$ cat src/rtl/f_pc_unit.sv
// ---------------------------------------------------------------------------
// f_pc_unit -- fetch-stage program counter with delayed-branch redirect
//
// Holds the fetch PC. When the D-stage instruction redirects (taken branch,
// j/jal, jr/jalr), the next fetch address becomes the redirect target. The
// instruction already in F at that time is the delay slot. If the fetch stage
// is stalled (en=0) when a redirect is seen, the first redirect target is
// captured and applied on the next enabled cycle.
//
// Ports
//   clk            in   1   sole clock, rising edge
//   reset          in   1   synchronous active-low reset
//   en             in   1   PC update enable (0 = fetch stall)
//   D_NPCSel       in   2   00 seq, 01 branch, 10 j/jal, 11 jr/jalr
//   D_BranchTaken  in   1   branch outcome, used only for D_NPCSel=01
//   D_PC4          in  32   PC+4 of the D-stage instruction
//   D_Imm16        in  16   branch offset field
//   D_Imm26        in  26   jump index field
//   D_RsData       in  32   forwarded rs value for jr/jalr
//   F_PC           out 32   fetch address (straight from the PC register)
//   F_RedirPending out  1   a redirect captured during a stall is waiting
//   F_AdEL         out  1   fetch address error for F_PC
//
// Configuration macro: F_ADEL_CHECK_EN
//   defined   -> F_AdEL flags misaligned PCs or PCs outside 0x3000..0x6FFC
//   undefined -> F_AdEL is tied to 0
// ---------------------------------------------------------------------------
module f_pc_unit (
    input  logic        clk,
    input  logic        reset,
    input  logic        en,
    input  logic [1:0]  D_NPCSel,
    input  logic        D_BranchTaken,
    input  logic [31:0] D_PC4,
    input  logic [15:0] D_Imm16,
    input  logic [25:0] D_Imm26,
    input  logic [31:0] D_RsData,
    output logic [31:0] F_PC,
    output logic        F_RedirPending,
    output logic        F_AdEL
);

    localparam logic [31:0] RESET_PC = 32'h0000_3000;

    logic [31:0] pc_q;
    logic [31:0] pc_d;
    logic        pend_q;
    logic        pend_d;
    logic [31:0] pend_tgt_q;
    logic [31:0] pend_tgt_d;

    logic        redir_valid_s;
    logic [31:0] redir_tgt_s;
    logic [31:0] br_tgt_s;
    logic [31:0] j_tgt_s;

    // Redirect target candidates from the D-stage fields
    always_comb begin
        br_tgt_s = D_PC4 + {{14{D_Imm16[15]}}, D_Imm16, 2'b00};
        j_tgt_s  = {D_PC4[31:28], D_Imm26, 2'b00};
    end

    // Redirect decode; a not-taken branch behaves as sequential
    always_comb begin
        redir_valid_s = 1'b0;
        redir_tgt_s   = 32'h0000_0000;
        case (D_NPCSel)
            2'b00: begin
                redir_valid_s = 1'b0;
                redir_tgt_s   = 32'h0000_0000;
            end
            2'b01: begin
                redir_valid_s = D_BranchTaken;
                redir_tgt_s   = br_tgt_s;
            end
            2'b10: begin
                redir_valid_s = 1'b1;
                redir_tgt_s   = j_tgt_s;
            end
            2'b11: begin
                redir_valid_s = 1'b1;
                redir_tgt_s   = D_RsData;
            end
            default: begin
                redir_valid_s = 1'b0;
                redir_tgt_s   = 32'h0000_0000;
            end
        endcase
    end

    // Next-state for PC and the stall-time pending redirect
    always_comb begin
        pc_d       = pc_q;
        pend_d     = pend_q;
        pend_tgt_d = pend_tgt_q;
        if (en) begin
            // Any enabled cycle consumes the pending redirect; a live
            // redirect from D is newer and wins over it.
            pend_d = 1'b0;
            if (redir_valid_s) begin
                pc_d = redir_tgt_s;
            end else if (pend_q) begin
                pc_d = pend_tgt_q;
            end else begin
                pc_d = pc_q + 32'd4;
            end
        end else begin
            // Stalled: D holds the same instruction, so only the first
            // redirect seen during the stall is captured.
            if (redir_valid_s && !pend_q) begin
                pend_d     = 1'b1;
                pend_tgt_d = redir_tgt_s;
            end else begin
                pend_d     = pend_q;
                pend_tgt_d = pend_tgt_q;
            end
        end
    end

    // State registers with synchronous active-low reset
    always_ff @(posedge clk) begin
        if (!reset) begin
            pc_q       <= RESET_PC;
            pend_q     <= 1'b0;
            pend_tgt_q <= 32'h0000_0000;
        end else begin
            pc_q       <= pc_d;
            pend_q     <= pend_d;
            pend_tgt_q <= pend_tgt_d;
        end
    end

    assign F_PC           = pc_q;
    assign F_RedirPending = pend_q;

`ifdef F_ADEL_CHECK_EN
    // Legal fetch window is word-aligned 0x3000..0x6FFC
    always_comb begin
        F_AdEL = (pc_q[1:0] != 2'b00) ||
                 (pc_q < 32'h0000_3000) ||
                 (pc_q > 32'h0000_6FFC);
    end
`else
    assign F_AdEL = 1'b0;
`endif

endmodule

$ cat config.mk
export PLATFORM = ihp-sg13g2
export DESIGN_NAME = f_pc_unit
export DESIGN_NICKNAME = d
export VERILOG_FILES = /design/src/rtl/f_pc_unit.sv
export SDC_FILE = /design/constraint.sdc
export NUM_CORES = 1
export LEC_CHECK = 0
export ABC_CLOCK_PERIOD_IN_PS = 4400
export BUFFER_PORTS_ARGS = -buffer_cell sg13g2_buf_1
export CAP_MARGIN = 30
export CELL_PAD_IN_SITES_DETAIL_PLACEMENT = 2
export CELL_PAD_IN_SITES_GLOBAL_PLACEMENT = 2
export CORE_UTILIZATION = 38
export DETAILED_ROUTE_END_ITERATION = 8
export GPL_ROUTABILITY_DRIVEN = 0
export PLACE_DENSITY = 0.95
export SYNTH_ARGS = -nofsm -noshare
export SYNTH_HDL_FRONTEND = slang
export SYNTH_SLANG_ARGS = --single-unit
$ cat constraint.sdc
create_clock -name clk -period 4.4 [get_ports clk]
set_input_delay 0.88 -clock clk [delete_from_list [all_inputs] [get_ports clk]]
set_output_delay 0.88 -clock clk [all_outputs]
set_load 0.01 [all_outputs]
## Word level (Yosys, flattened, before mapping)

Cells that the tools add are included.

- Add/sub/neg operators: 2
- Equal/unequal tests: 3
- Multiplexer cells: 4
- Bitwise logic cells: 2
- Reductions and logical operators: 6

Operator list:

| kind | count |
|---|---|
| $pmux 32 s4 | 1 |
| $mux 32 | 2 |
| $add 32x3->32 const B | 1 |
| $add 32x32->32 | 1 |
| $eq 2x2->1 const B | 2 |
| $reduce_or 2->1 | 2 |
| $pmux 1 s3 | 1 |
| $eq 2x1->1 const B | 1 |
| $logic_not 2->1 | 1 |
| $not 1->1 | 2 |
| $reduce_and 2->1 | 1 |
| $logic_and 1x1->1 | 1 |
| $logic_not 1->1 | 1 |

- Register bits: 65
- Bits of input ports: 112
- Output and inout port bits: 34

## Longest topological paths before layout

Gate-level depths: netlist (run 1).

- Word-level depth: 5
- Mapped depth: 12
- Gate-level depth less buffers: 9

## Least setup slack after synthesis (run 1)

No wires, ideal clock.

- Path type: input to register
- From: input port D_PC4[9]
- To: register pc_q[31], in the netlist F_PC[31]
- Arrival time: 2.192 ns
- Setup slack: 2.081 ns
- Stages on the path: 11
- Path through: buf_4 > a21o_1 > a221oi_1 > o21ai_1 > a221oi_1 > o21ai_1 > buf_2 > or4_1 > and2_1 > a221oi_1 > a21oi_1

- Cells in the longest elaborated chain, start to end: 3

RTL lines:

| what | RTL line | source |
|---|---|---|
| start, declared | 34 | `input logic [31:0] D_PC4,` |
| $add 32x32->32 | 59 | `br_tgt_s = D_PC4 + {{14{D_Imm16[15]}}, D_Imm16, 2'b00};` |
| $pmux 32 s4 | 67 | `case (D_NPCSel)` |
| $mux 32 | 100 | `if (redir_valid_s) begin` |
| end signal, assigned | 127 | `pc_q <= pc_d;` |
| end, declared | 45 | `logic [31:0] pc_q;` |

No other way between the ends.
A chain may end at the register's enable or synchronous reset.

## Final worst setup path (run 1)

- From: input port D_PC4[10]
- To: register pend_tgt_q[29]

- Cells in the longest elaborated chain, start to end: 2

RTL lines:

| what | RTL line | source |
|---|---|---|
| $add 32x32->32 | 59 |  |
| $pmux 32 s4 | 67 |  |
| end signal, assigned | 129 | `pend_tgt_q <= pend_tgt_d;` |
| end, declared | 49 | `logic [31:0] pend_tgt_q;` |

No other way between the ends.

==> results by stage, run 1 <==
Synthesis:
- By area the synthesized netlist is led by sg13g2_dfrbpq_1, sg13g2_o21ai_1, sg13g2_a21oi_1.
- In this run the mean area of a mapped cell was 13.1 um^2.
- By count the netlist is led by sg13g2_o21ai_1, sg13g2_nand2_1, sg13g2_nor2_1, sg13g2_a21oi_1, sg13g2_dfrbpq_1.
- The number of cells produced by synthesis is 888.
- Summed over all instances, the cell type with the most area after synthesis is sg13g2_dfrbpq_1.
- The netlist area before placement is 11600 um^2.
- Of the synthesized area, sequential elements account for 0.275.
- The library cell with the highest instance count after synthesis is sg13g2_o21ai_1.
- The register bit count reported by yosys is 65.
- Of the post-synthesis cell area, the dominant cell type holds 0.275.
- For this run, the number of Yosys warnings is 1.
- After synthesis, the netlist uses 39 different library cells.
- In the synthesized netlist the dominant register cell turns out to be sg13g2_dfrbpq_1.

Setup path:
- The launch instance of the worst register-to-register path is F_PC[2].
- The data arrival time of the worst path is 2.96 ns.
- The startpoint of the worst setup timing path is D_PC4[10].
- The worst-path maximum fanout is 8.
- The critical path is of the input pin to flip-flop type.
- Data on the critical path is required at its endpoint by 4.56 ns.
- STA classifies the critical path startpoint as an input pin.
- The endpoint class of the critical path is a flip-flop.

Global route:
- The leftover overflow at the end of global routing is 0.
- The initial antenna violation count is 0.
- The number of global-route vias before repair is 7853.
- Entering global routing, the biggest net connects 17 pins.
- The first global-routing pass estimated 62200 um of wire.
- The overall routing resource usage is 0.124.

CTS:
- Buffers added to address setup during post-CTS repair amount to 0.
- The CTS tree is built.
- The post-cts repair resize count is 0.
- The number of sinks handled by clock tree synthesis is 65.
- For the worst-skew pair, the clock arrives at the later sink with an insertion delay of 0.30 ns.
- No sink is reached through more buffers than the 2 on the longest clock path.
- The clock tree synthesis step divided the H-tree into 4 levels.
- The clock-pin slew on the worst setup and hold paths is 0.03 ns.
- For this design, the CTS-stage hold fixing added 0 buffers.
- In this run the clock root is driven by a sg13g2_buf_8.
- The number of CTS-inserted buffers is 17.

Layout:
- The register area is 3180 um^2.
- The proportion of layout cells with a drive suffix above 1 is 0.0314.
- Summing all multi-input logic gate instances after layout gives 7270 um^2.
- The post-route standard cell area excluding fillers is 13500 um^2.
- The post-layout net count is 1212.
- The area growth from synthesis to layout is 16.2%.
- The final antenna diode count is 0.
- The layout has 2071 filler cells.

Hold path:
- The beginning of the worst hold path is pend_tgt_q[3].
- The class of the most critical hold timing path is flip-flop to flip-flop.

Placed design:
- The half-perimeter wire length of the detailed placement result is 30000 um.
- In this run the tool buffered the top-level ports with 144 buffer cells.
- The post-placement cell area is 12600 um^2.

Timing:
- The post-layout minimum cycle time is 2.80 ns.
- For the final routed database, the setup TNS stands at 0 ns.
- The max-fanout violation count was 1.
- The total count of max-transition violations in the final report is 0.
- The worst-case headroom to the max-slew limit is 0.788.
- The post-route clock period utilization is 0.636.
- The slew at the pin closest to its max-slew limit is 0.532 ns.
- Static timing analysis puts the maximum clock frequency at 357 MHz.
- Setup repair after global routing left no endpoint under its margin.
- The number of failing hold endpoints at the final stage is 0.
- Hold timing on the final database bottoms out at a slack of 0.331 ns.
- Setup violations remaining at the end of the flow were counted as 0.
- The clock arrives with 0.00760 ns of skew.

Floorplanning:
- The die is 210 um wide.
- The initial core utilization is 0.391.
- The region available for standard cell placement spans 29600 um^2.
- The height of the die is 210 um.
- The area of the die is 44000 um^2.
- In this run the count of I/O pins placed on the die edge is 146.
- The flow inserted 0 tap cells.
- The cell row count is 45.

Drt:
- The violation count after the first detailed-routing iteration is 729.
- The count of nets left with antenna violations once routing finished came out at 0.
- The number of vias per cell after detailed routing is 6.84.
- The routed length per instance is 37.3 um.
- For this run, design rule violations remaining after detail routing come to 0.
- The first detailed-routing pass ran for 4 iterations.
- The routed design has 41500 um of wire.
- The routed layout has 7612 vias.

Power:
- The worst-case vdd ir drop is 6450 uV.
- After layout, the design draws a total of 0.00205 W.
- The power density of the placed cells is 152 nW/um^2.
- In this run the static leakage power is 1040 nW.

Outcome:
- The flow ran to the end, but the final reports show violations.
- The final reports fail on max-fanout violations.

Job:
- The tool flagged a number of max-cap violations equal to 0.
==> routing by layer <==
layer	share of wire	GRT usage	up-vias	routed length, um
Metal1	-	-	3536	-
Metal2	0.53	0.328	3754	21800
Metal3	0.42	0.180	316	17300
Metal4	0.056	0.00761	6	2310
Metal5	0.00048	0	-	20
==> registers in the layout, summed over array words and instances, names as in the netlist <==
| name | cells |
|---|---|
| F_PC | 32 |
| pend_tgt_q | 32 |
| F_RedirPending | 1 |
==> critical path, stage by stage <==
cell and delay, ns:
sg13g2_buf_1 0.06, sg13g2_buf_1 0.14, sg13g2_a21o_1 0.15, sg13g2_a221oi_1 0.22, sg13g2_nor2_1 0.09, sg13g2_a221oi_1 0.36
sg13g2_a21oi_2 0.31, sg13g2_o21ai_1 0.29, sg13g2_a22oi_1 0.16, sg13g2_nor4_1 0.22, sg13g2_nor3_1 0.08
==> final cells by class <==
class / count / area share
multi-input cells: 709 / 0.540
flip-flops and latches: 65 / 0.237
repair buffers: 212 / 0.114
clock buffers: 17 / 0.0557
tie cells: 66 / 0.0356
inverters: 29 / 0.0117
clock inverters: 15 / 0.00606
==> kinds of logic (layout without fill, tap and decap cells) <==
group	after synthesis	count (layout)	share of synthesized area
buffers and inverters	112	273	0.0966
xor gates and xnor gates	54	54	0.0676
DFF	65	65	0.275
AOI/OAI and AO/OA	241	241	0.210
muxes	36	36	0.0565
and+or+nand+nor	378	378	0.294
other	2	66	0.00125
==> path summary, 6_finish.rpt <==
kind	end	slack [ns]	depth (start not counted)
min reg2reg	pend_tgt_q[3]	0.33	2
max reg2reg	F_PC[24]	1.99	10
max	pend_tgt_q[29]	1.60	11
min	pend_tgt_q[3]	0.33	2
==> per-stage QoR <==
stage               std cells  utilization  worst slack (ns)
finish                   1113        0.454              1.60
floorplan                 952            -              2.08
global placement         1081        0.426              1.51
global route             1113        0.454              1.35
CTS                      1113        0.454              1.63
detailed placement       1081        0.426              1.31
==> where the power goes <==
part | total (W) | internal, W | switching (W)
combinational | 0.000365 | 0.000130 | 0.000235
clock | 0.000802 | 0.000554 | 0.000247
sequential | 0.000881 | 0.000850 | 0.0000310
total | 0.00205 | 0.00153 | 0.000513
==> placed cells by master (no fill, tap or decap), types with 2 or more instances in the layout <==
| cell | netlist | layout |
|---|---|---|
| sg13g2_tiehi | 1 | 65 |
| sg13g2_nand3b_1 | 6 | 6 |
| sg13g2_o21ai_1 | 102 | 102 |
| sg13g2_buf_16 | 0 | 16 |
| sg13g2_nand2b_1 | 12 | 12 |
| sg13g2_nand4_1 | 15 | 15 |
| sg13g2_or4_2 | 2 | 2 |
| sg13g2_dfrbpq_1 | 65 | 65 |
| sg13g2_and3_1 | 11 | 11 |
| sg13g2_mux2_1 | 35 | 35 |
| sg13g2_nor2_1 | 80 | 80 |
| sg13g2_nor4_1 | 11 | 11 |
| sg13g2_or3_1 | 5 | 5 |
| sg13g2_buf_1 | 52 | 212 |
| sg13g2_nor3_1 | 34 | 34 |
| sg13g2_xnor2_1 | 27 | 27 |
| sg13g2_nand3_1 | 38 | 38 |
| sg13g2_a22oi_1 | 20 | 20 |
| sg13g2_a21oi_1 | 74 | 74 |
| sg13g2_nor2b_1 | 8 | 8 |
| sg13g2_a221oi_1 | 22 | 22 |
| sg13g2_xor2_1 | 27 | 27 |
| sg13g2_nor4_2 | 3 | 3 |
| sg13g2_a21o_1 | 21 | 21 |
| sg13g2_or2_2 | 6 | 6 |
| sg13g2_a21oi_2 | 2 | 2 |
| sg13g2_nand2_1 | 92 | 92 |
| sg13g2_inv_1 | 29 | 44 |
| sg13g2_and2_1 | 23 | 23 |
| sg13g2_or3_2 | 2 | 2 |
| sg13g2_or2_1 | 13 | 13 |
| sg13g2_and4_1 | 14 | 14 |
Note: power is estimated with default switching activity, not from simulation.
==> inputs of run 2 (changes only) <==
Settings changed: ABC_CLOCK_PERIOD_IN_PS 4400 to 2700, CORE_UTILIZATION 38 to 35, PLACE_DENSITY 0.95 to 0.9.
Clock period 4.4 ns to 2.7 ns, I/O delays scaled along.
==> run 2 against run 1 <==
The run still ends with max-fanout violations unresolved. First-iteration DRC count decreased by 50%. Sequential power grew 62%. Sequential cell count stayed put. Clock-buffer cell count did not move. Combinational power up 59%. Global-route usage decreased by 1.6 points. Power increased by 62%. Largest cell class unchanged. Largest power group unchanged. Highest routed layer is now Metal4.
==> results by stage, run 2 (synthesized netlist as in run 1, its figures left out) <==
Setup path:
- The nature of the critical path startpoint is an input pin.
- The launch instance of the worst register-to-register path is F_PC[2].
- The data arrival time of the worst path came to 2.44 ns (-0.52 ns).
- The depth of the most critical reg-to-reg path is 9 (-1).
- The largest stage delay on the critical path is 0.38 ns (+0.02 ns).
- Among all stages on the critical path, the largest delay is contributed by sg13g2_o21ai_1.
- The data required time at the worst endpoint is 2.86 ns (-1.70 ns).
- The critical path starts at D_Imm16[8].
- The worst flop-to-flop path endpoint is F_PC[28].
- Among the stages of the critical path, the cell type that occurs most often is sg13g2_buf_1.
- The worst setup path is of the input pin to flip-flop kind.
- The worst-path maximum fanout is 7 (-1).
- The worst reg-to-reg setup slack is 0.47 ns (-1.52 ns).
- The endpoint class of the critical path is a flip-flop.
- Walking the worst path, the cells encountered are buf_1 -> buf_1 -> or2_2 -> nand3_1 -> nor2b_1 -> a221oi_1 -> o21ai_1 -> mux2_1 -> xnor2_1 -> a21oi_1 -> nor3_1.

Timing:
- The maximum clock frequency is 440 MHz.
- The worst clock skew came to 0.0129 ns (+0.00530 ns).
- The slew at the pin closest to its max-slew limit was 0.588 ns (+0.0561 ns).
- Of the available clock period, the critical path in the final layout requires 0.841.
- The total count of max-transition violations in the final report is 0 (unchanged).
- The final setup violation count is 0 (unchanged).
- The worst-case headroom to the max-slew limit is 0.766 (-0.0224).
- Setup repair after global routing left no endpoint under its margin.
- The number of failing hold endpoints at the final stage is 0 (unchanged).
- For the finished layout, the period the worst path requires is 2.27 ns.
- The total negative slack is 0 ns (unchanged).
- The max-fanout violation count was 1 (unchanged).

CTS:
- The hold buffer count at CTS was 0 (unchanged).
- The clock-pin slew on the worst setup and hold paths is 0.03 ns (about the same).
- The number of sinks handled by clock tree synthesis came to 65 (unchanged).
- The deepest clock path buffer count is 2 (unchanged).
- The number of CTS-inserted buffers came to 17 (unchanged).
- The buffer type at the clock tree root is sg13g2_buf_8.
- The CTS tree is built.
- The total number of H-tree levels is 4 (unchanged).
- The number of post-CTS setup repair buffers is 0 (unchanged).
- The post-cts repair resize count came to 0 (unchanged).
- The insertion delay to the later sink of the worst-skew pair is 0.31 ns (about the same).

Global route:
- The overall routing resource usage was 0.108 (-0.0162).
- The pin count of the biggest net entering global routing is 17 (unchanged).
- The leftover overflow at the end of global routing is 0 (unchanged).
- The initial antenna violation count is 0 (unchanged).
- The number of global-route vias before repair was 7614 (-3.0%).
- The global-route wire length before repair is 58400 um (-6.1%).

Power:
- The power density of the placed cells is 246 nW/um^2 (+62%).
- The leakage component of the power came to 1190 nW (+14%).
- The worst-case vdd ir drop came to 11900 uV (+84%).

Floorplanning:
- The die span in x came to 217 um (+3.5%).
- The area inside the core boundary is 32200 um^2 (+8.8%).
- The area of the die is 47100 um^2 (+7.1%).
- The height of the die is 217 um (+3.5%).
- The I/O pin count is 146 (unchanged).
- The number of tap cells added at floorplan is 0 (unchanged).
- The initial core utilization was 0.360 (-0.0315).
- The cell row count is 47 (+4.4%).

Hold path:
- In this run the most critical hold path is launched from pend_tgt_q[2].
- The path with the worst hold slack has its endpoint at pend_tgt_q[2].
- The count of cells along the worst hold path is 2 (unchanged).
- The class of the most critical hold timing path is flip-flop to flip-flop.

Drt:
- The count of TritonRoute iterations in the first routing pass is 4 (unchanged).
- The violation count after the first detailed-routing iteration is 367 (-50%).
- The via total after detailed routing is 7225 (-5.1%).
- The number of vias per cell after detailed routing is 6.46 (-5.6%).
- The final wirelength is 38700 um (-6.7%).
- The number of design rule violations left after detail routing is 0 (unchanged).
- The routed length per instance is 34.6 um (-7.2%).
- The antenna violation net count after detailed routing was 0 (unchanged).

Layout:
- The library cell used most frequently in the layout, excluding fill and tap cells, is sg13g2_buf_1.
- The post-layout net count is 1218 (+0.50%).
- Relative to the synthesized area, the layout overhead comes to 16.6%.
- The proportion of layout cells with a drive suffix above 1 is 0.0331 (+0.00162).
- The post-route standard cell area excluding fillers came to 13500 um^2 (+0.35%).
- The final antenna diode count is 0 (unchanged).
- Leaving out fill and tap cells, the most frequent cells in the layout are sg13g2_buf_1, sg13g2_o21ai_1, sg13g2_nand2_1, sg13g2_nor2_1, sg13g2_a21oi_1.

Job:
- The count of max-cap constraint violations is 0 (unchanged).

Placed design:
- The half-perimeter wire length of the detailed placement result is 29600 um (-1.3%).
- The post-placement cell area is 12700 um^2 (+0.37%).
- The number of buffers added on ports came to 144 (unchanged).

Outcome:
- The checks that failed: max-fanout violations.
- The flow ran to the end, but the final reports show violations.
-- run 2: routing by layer --
layer,GRT usage,routed length (um),vias up
Metal5,0,0,-
Metal1,-,-,3546
Metal3,0.164,16600,200
Metal2,0.281,20500,3479
Metal4,0.00130,1510,0
-- run 2: how the worst max path moves through the flow --
| stage | endpoint |
|---|---|
| floorplan | F_PC[31] |
| global placement | F_PC[25] |
| detailed placement | F_PC[17] |
| CTS | F_PC[28] |
| global route | F_PC[30] |
| finish | F_PC[19] |
-- run 2: area by class of cell --
class                      count  area (um^2)
clock buffer                  17          749
clock inverter                15         81.6
fill                        2306        18700
inverter                      29          158
multi-input combinational    709         7270
sequential                    65         3180
tie                           66          479
timing repair buffer         218         1590
-- run 2: power by group --
group          switching, W  internal (W)  total, W
combinational      0.000365      0.000213  0.000579
sequential        0.0000471       0.00139   0.00143
clock              0.000409      0.000903   0.00131
total              0.000821       0.00250   0.00332
-- run 2: stage by stage --
stage	hold WS [ns]	utilization	std cells	total power, W	setup WS [ns]
5_1_grt	0.328	0.419	1119	0.00345	0.257
3_5_place_dp	0.295	0.393	1087	0.00200	0.198
2_1_floorplan	0.276	-	952	0.00182	0.721
4_1_cts	0.304	0.419	1119	0.00333	0.451
6_report	0.304	0.419	1119	0.00332	0.428
3_3_place_gp	0.284	0.393	1087	0.00197	0.326
-- run 2: worst max-delay path, delay by kind of cell --
kind | cells | cell delay (ns)
buffers and inverters | 2 | 0.22
AOI/OAI and AO/OA | 3 | 0.70
muxes | 1 | 0.25
xor gates and xnor gates | 1 | 0.21
and+or+nand+nor | 4 | 0.51
==> inputs of run 3 (changes only) <==
Settings changed: ABC_AREA from default to 1, ABC_CLOCK_PERIOD_IN_PS 2700 to 2050, CORE_UTILIZATION 35 to 29, PLACE_DENSITY 0.9 to 0.85.
Clock period 2.7 ns to 2.05 ns, I/O delays scaled along.
==> run 3 against run 2 <==
The run ends with max-fanout violations, negative setup slack unresolved. Sequential power up 32%. Sequential share of layout area down 2.3 points. Worst setup slack worse by 1.9 ns. Non-clock buffer count up 317. Die area down 3.3%. Via count up 25%. Routed wire length up 48%. Design area up 11%. Clock-buffer cell count unchanged. Register-to-register slack worse by 1.9 ns.
==> results by stage, run 3 <==
Timing:
- The worst-case headroom to the max-slew limit was 0.861 (+0.0953).
- In the finished design, the share of the clock period the worst path needs comes to 1.71.
- The post-layout minimum cycle time is 3.51 ns.
- The number of failing hold endpoints at the final stage is 0 (unchanged).
- The post-layout worst setup margin was -1.46 ns (-1.89 ns).
- The slew at the pin closest to its max-slew limit is 0.349 ns (-0.239 ns).
- The total count of max-transition violations in the final report is 0 (unchanged).
- The final setup violation count is 46 (+46).
- Setup repair after global routing could not meet its margin everywhere.
- The worst clock skew is 0.00892 ns (-0.00397 ns).
- For this run, the top clock speed supported by timing is 285 MHz.
- The max-fanout violation count is 1 (unchanged).

CTS:
- The clock-pin slew on the worst setup and hold paths is 0.03 ns (about the same).
- The deepest clock path buffer count is 2 (unchanged).
- The hold buffer count at CTS is 0 (unchanged).
- The buffer type at the clock tree root is sg13g2_buf_8.
- The number of CTS-inserted buffers came to 17 (unchanged).
- TritonCTS built the clock tree.
- The total number of H-tree levels came to 4 (unchanged).
- The insertion delay to the later sink of the worst-skew pair was 0.31 ns (about the same).
- The number of sinks handled by clock tree synthesis came to 65 (unchanged).

Power:
- The power density of the placed cells was 320 nW/um^2 (+30%).
- The leakage component of the power is 1040 nW (-12%).
- The worst-case vdd ir drop was 12200 uV (+2.5%).

Outcome:
- The run finished, with violations left.
- The final reports fail on max-fanout violations, negative setup slack.

Setup path:
- The endpoint class of the critical path is a flip-flop.
- The worst setup path is launched from a flip-flop.
- The data required time at the worst endpoint is 2.20 ns (-0.66 ns).
- The largest stage delay on the critical path came to 0.20 ns (-0.18 ns).
- Broken down by cell family, the worst path's largest delay share belongs to buffers and inverters.
- The critical path starts at F_PC[4].
- The launch instance of the worst register-to-register path is F_PC[4].
- The worst setup path category is flip-flop to flip-flop.
- The data arrival time of the worst path was 3.66 ns (+1.22 ns).
- In this design, the critical path's most frequently occurring cell is sg13g2_buf_1.
- The worst-path maximum fanout is 2 (-5).
- The worst path buffer plus inverter count is 36 (+34).
- The cell at the slowest stage of the critical path is sg13g2_dfrbpq_2.

Global route:
- The Metal2 track demand over resource in global routing is 0.429 (+0.147).
- The global-route layer with the greatest usage is Metal2.
- The Metal4 layer usage reported by global route is 0.0647 (+0.0634).
- The overall routing resource usage is 0.163 (+0.0548).
- The leftover overflow at the end of global routing was 0 (unchanged).
- The pin count of the biggest net entering global routing is 17 (unchanged).
- The global-route wire length before repair came to 79200 um (+36%).
- The initial antenna violation count is 0 (unchanged).
- The number of global-route vias before repair is 9094 (+19%).
- The Metal3 routing resource usage after global routing is 0.192 (+0.0290).

Floorplanning:
- The number of tap cells added at floorplan is 0 (unchanged).
- The initial core utilization was 0.299 (-0.0609).
- The die span in x was 213 um (-1.7%).
- The height of the die came to 213 um (-1.7%).
- The cell row count is 46 (-2.1%).
- The I/O pin count was 146 (unchanged).
- The area of the die is 45500 um^2 (-3.3%).
- The area inside the core boundary was 30900 um^2 (-4.2%).

Synthesis:
- The share of the synthesized area in the top cell type came to 0.345 (+0.0706).
- The synthesized-area fraction occupied by and/or/nand/nor cells is 0.237 (-0.0562).
- The number of cells produced by synthesis was 756 (-15%).
- The register bit count reported by yosys is 65 (unchanged).
- The mean area per synthesized cell was 12.2 um^2 (-6.5%).
- Ranked by total cell area, the synthesized netlist is headed by sg13g2_dfrbpq_1, sg13g2_o21ai_1, sg13g2_nand2_1.
- The portion of netlist area occupied by mux cells is 0 (-0.0565).
- The area share of xor/xnor cells in the synthesized design was 0.0551 (-0.0125).
- The proportion of synthesized chip area in sequential cells was 0.345 (+0.0706).
- The library cell with the highest instance count after synthesis is sg13g2_o21ai_1.
- The share of the synthesized area in compound gates (AO/OA/AOI/OAI) is 0.271 (+0.0610).
- The top cell type by total area after synthesis is sg13g2_dfrbpq_1.
- The count of cell types in the netlist came to 28 (-28%).
- The synthesis warning total is 1 (unchanged).
- After synthesis, the largest family of logic cells by area is compound AO/OA/AOI/OAI gates.
- The netlist area before placement is 9220 um^2 (-20%).
- Among all flip-flop cells after synthesis, the most frequent one is sg13g2_dfrbpq_1.
- The commonest cells after synthesis are sg13g2_o21ai_1, sg13g2_nand2_1, sg13g2_inv_1, sg13g2_a21oi_1, sg13g2_dfrbpq_1.

Drt:
- The final wirelength is 57300 um (+48%).
- The via total after detailed routing is 8997 (+25%).
- The routed length per instance came to 42.5 um (+23%).
- The number of design rule violations left after detail routing was 0 (unchanged).
- The number of vias per cell after detailed routing is 6.67 (+3.3%).
- The antenna violation net count after detailed routing is 0 (unchanged).
- The violation count after the first detailed-routing iteration is 951 (+160%).
- The count of TritonRoute iterations in the first routing pass is 5 (+1).

Layout:
- The filler cell count was 2182 (-5.4%).
- The proportion of layout cells with a drive suffix above 1 is 0.170 (+0.137).
- The post-route standard cell area excluding fillers is 15000 um^2 (+11%).
- The post-layout net count is 1448 (+19%).
- The library cells used most frequently in the layout, excluding fill and tap cells, are sg13g2_buf_1, sg13g2_o21ai_1, sg13g2_inv_1, sg13g2_tiehi, sg13g2_dfrbpq_1.
- The library cell used most frequently in the layout, excluding fill and tap cells, is sg13g2_buf_1.
- The post-synthesis to final-layout area growth is 63.0%.
- The final antenna diode count is 0 (unchanged).

Placed design:
- The number of buffers added on ports was 144 (unchanged).
- The post-placement cell area was 11800 um^2 (-6.6%).
- The worst setup slack after placement is -0.876 ns (-1.07 ns).
- The half-perimeter wire length of the detailed placement result is 25700 um (-13%).

Hold path:
- The class of the most critical hold timing path is flip-flop to flip-flop.
- The beginning of the worst hold path is pend_tgt_q[22].

Job:
- The count of max-cap constraint violations came to 0 (unchanged).
==> run 3: cell count changes in the layout (fill, tap and decap cells not counted), sizes merged, moves of 18 or more <==
cell   delta
inv      +70
a21o     -18
mux2     -36
nand2    +26
nor3     -29
buf     +317
==> run 3: worst register-to-register path, delay by kind of cell (launching register included) <==
family                 cells  stage delay, ns
and+or+nand+nor            5            0.30
buffers and inverters     36            2.66
AOI/OAI and AO/OA          2            0.19
DFF                        1            0.20
==> run 3: stage by stage <==
stage          utilization  cells  hold slack (ns)  setup TNS, ns  power, W
6_report             0.487   1349            0.343         -42.35   0.00481
5_1_grt              0.487   1349            0.357         -50.14   0.00496
4_1_cts              0.478   1398            0.302         -18.18   0.00446
3_5_place_dp         0.383   1103            0.287         -22.31   0.00259
3_3_place_gp         0.383   1103            0.277         -16.42   0.00256
2_1_floorplan            -    820            0.267          -9.13   0.00227
==> run 3: area by class of cell <==
| type | instances | area (um^2) | share of cell area |
|---|---|---|---|
| sequential | 65 | 3190 | 0.212 |
| clock inverter | 15 | 81.6 | 0.00543 |
| timing repair buffer | 535 | 4340 | 0.289 |
| tie | 66 | 479 | 0.0319 |
| clock buffer | 17 | 749 | 0.0499 |
| inverter | 99 | 577 | 0.0384 |
| multi-input combinational | 552 | 5620 | 0.374 |
==> run 3: power breakdown <==
part / switching (W) / internal (W) / total, W
Sequential: 0.0000616 / 0.00183 / 0.00189
Clock: 0.000617 / 0.00119 / 0.00181
Combinational: 0.000707 / 0.000400 / 0.00111
==> run 3: repair_timing <==
action	4_1_cts	5_1_grt
setup buffers	276	127
endpoints found under the setup margin	30	58
pin swaps	27	73
gates resized for setup	48	133
hold endpoints to repair	0	0
==> run 3: logic make-up (layout without fill, tap and decap cells) <==
logic type      Yosys count  after routing
simple gates            267            267
compound gates          250            250
buf+inv                 137            666
flops                    65             65
xor+xnor                 35             35
other cells               2             66
==> run 3: worst paths after layout <==
check,to,slack [ns],cells after the start
max,F_PC[6],-1.46,43
min,pend_tgt_q[22],0.34,2
max reg2reg,F_PC[6],-1.46,43
min reg2reg,pend_tgt_q[22],0.34,2
==> run 3: per-layer routing <==
layer   vias to the layer above  wire length, um
Metal4                       24             8790
Metal3                      776            19800
Metal2                     4485            28600
Metal1                     3712                -
Metal5                        -              105
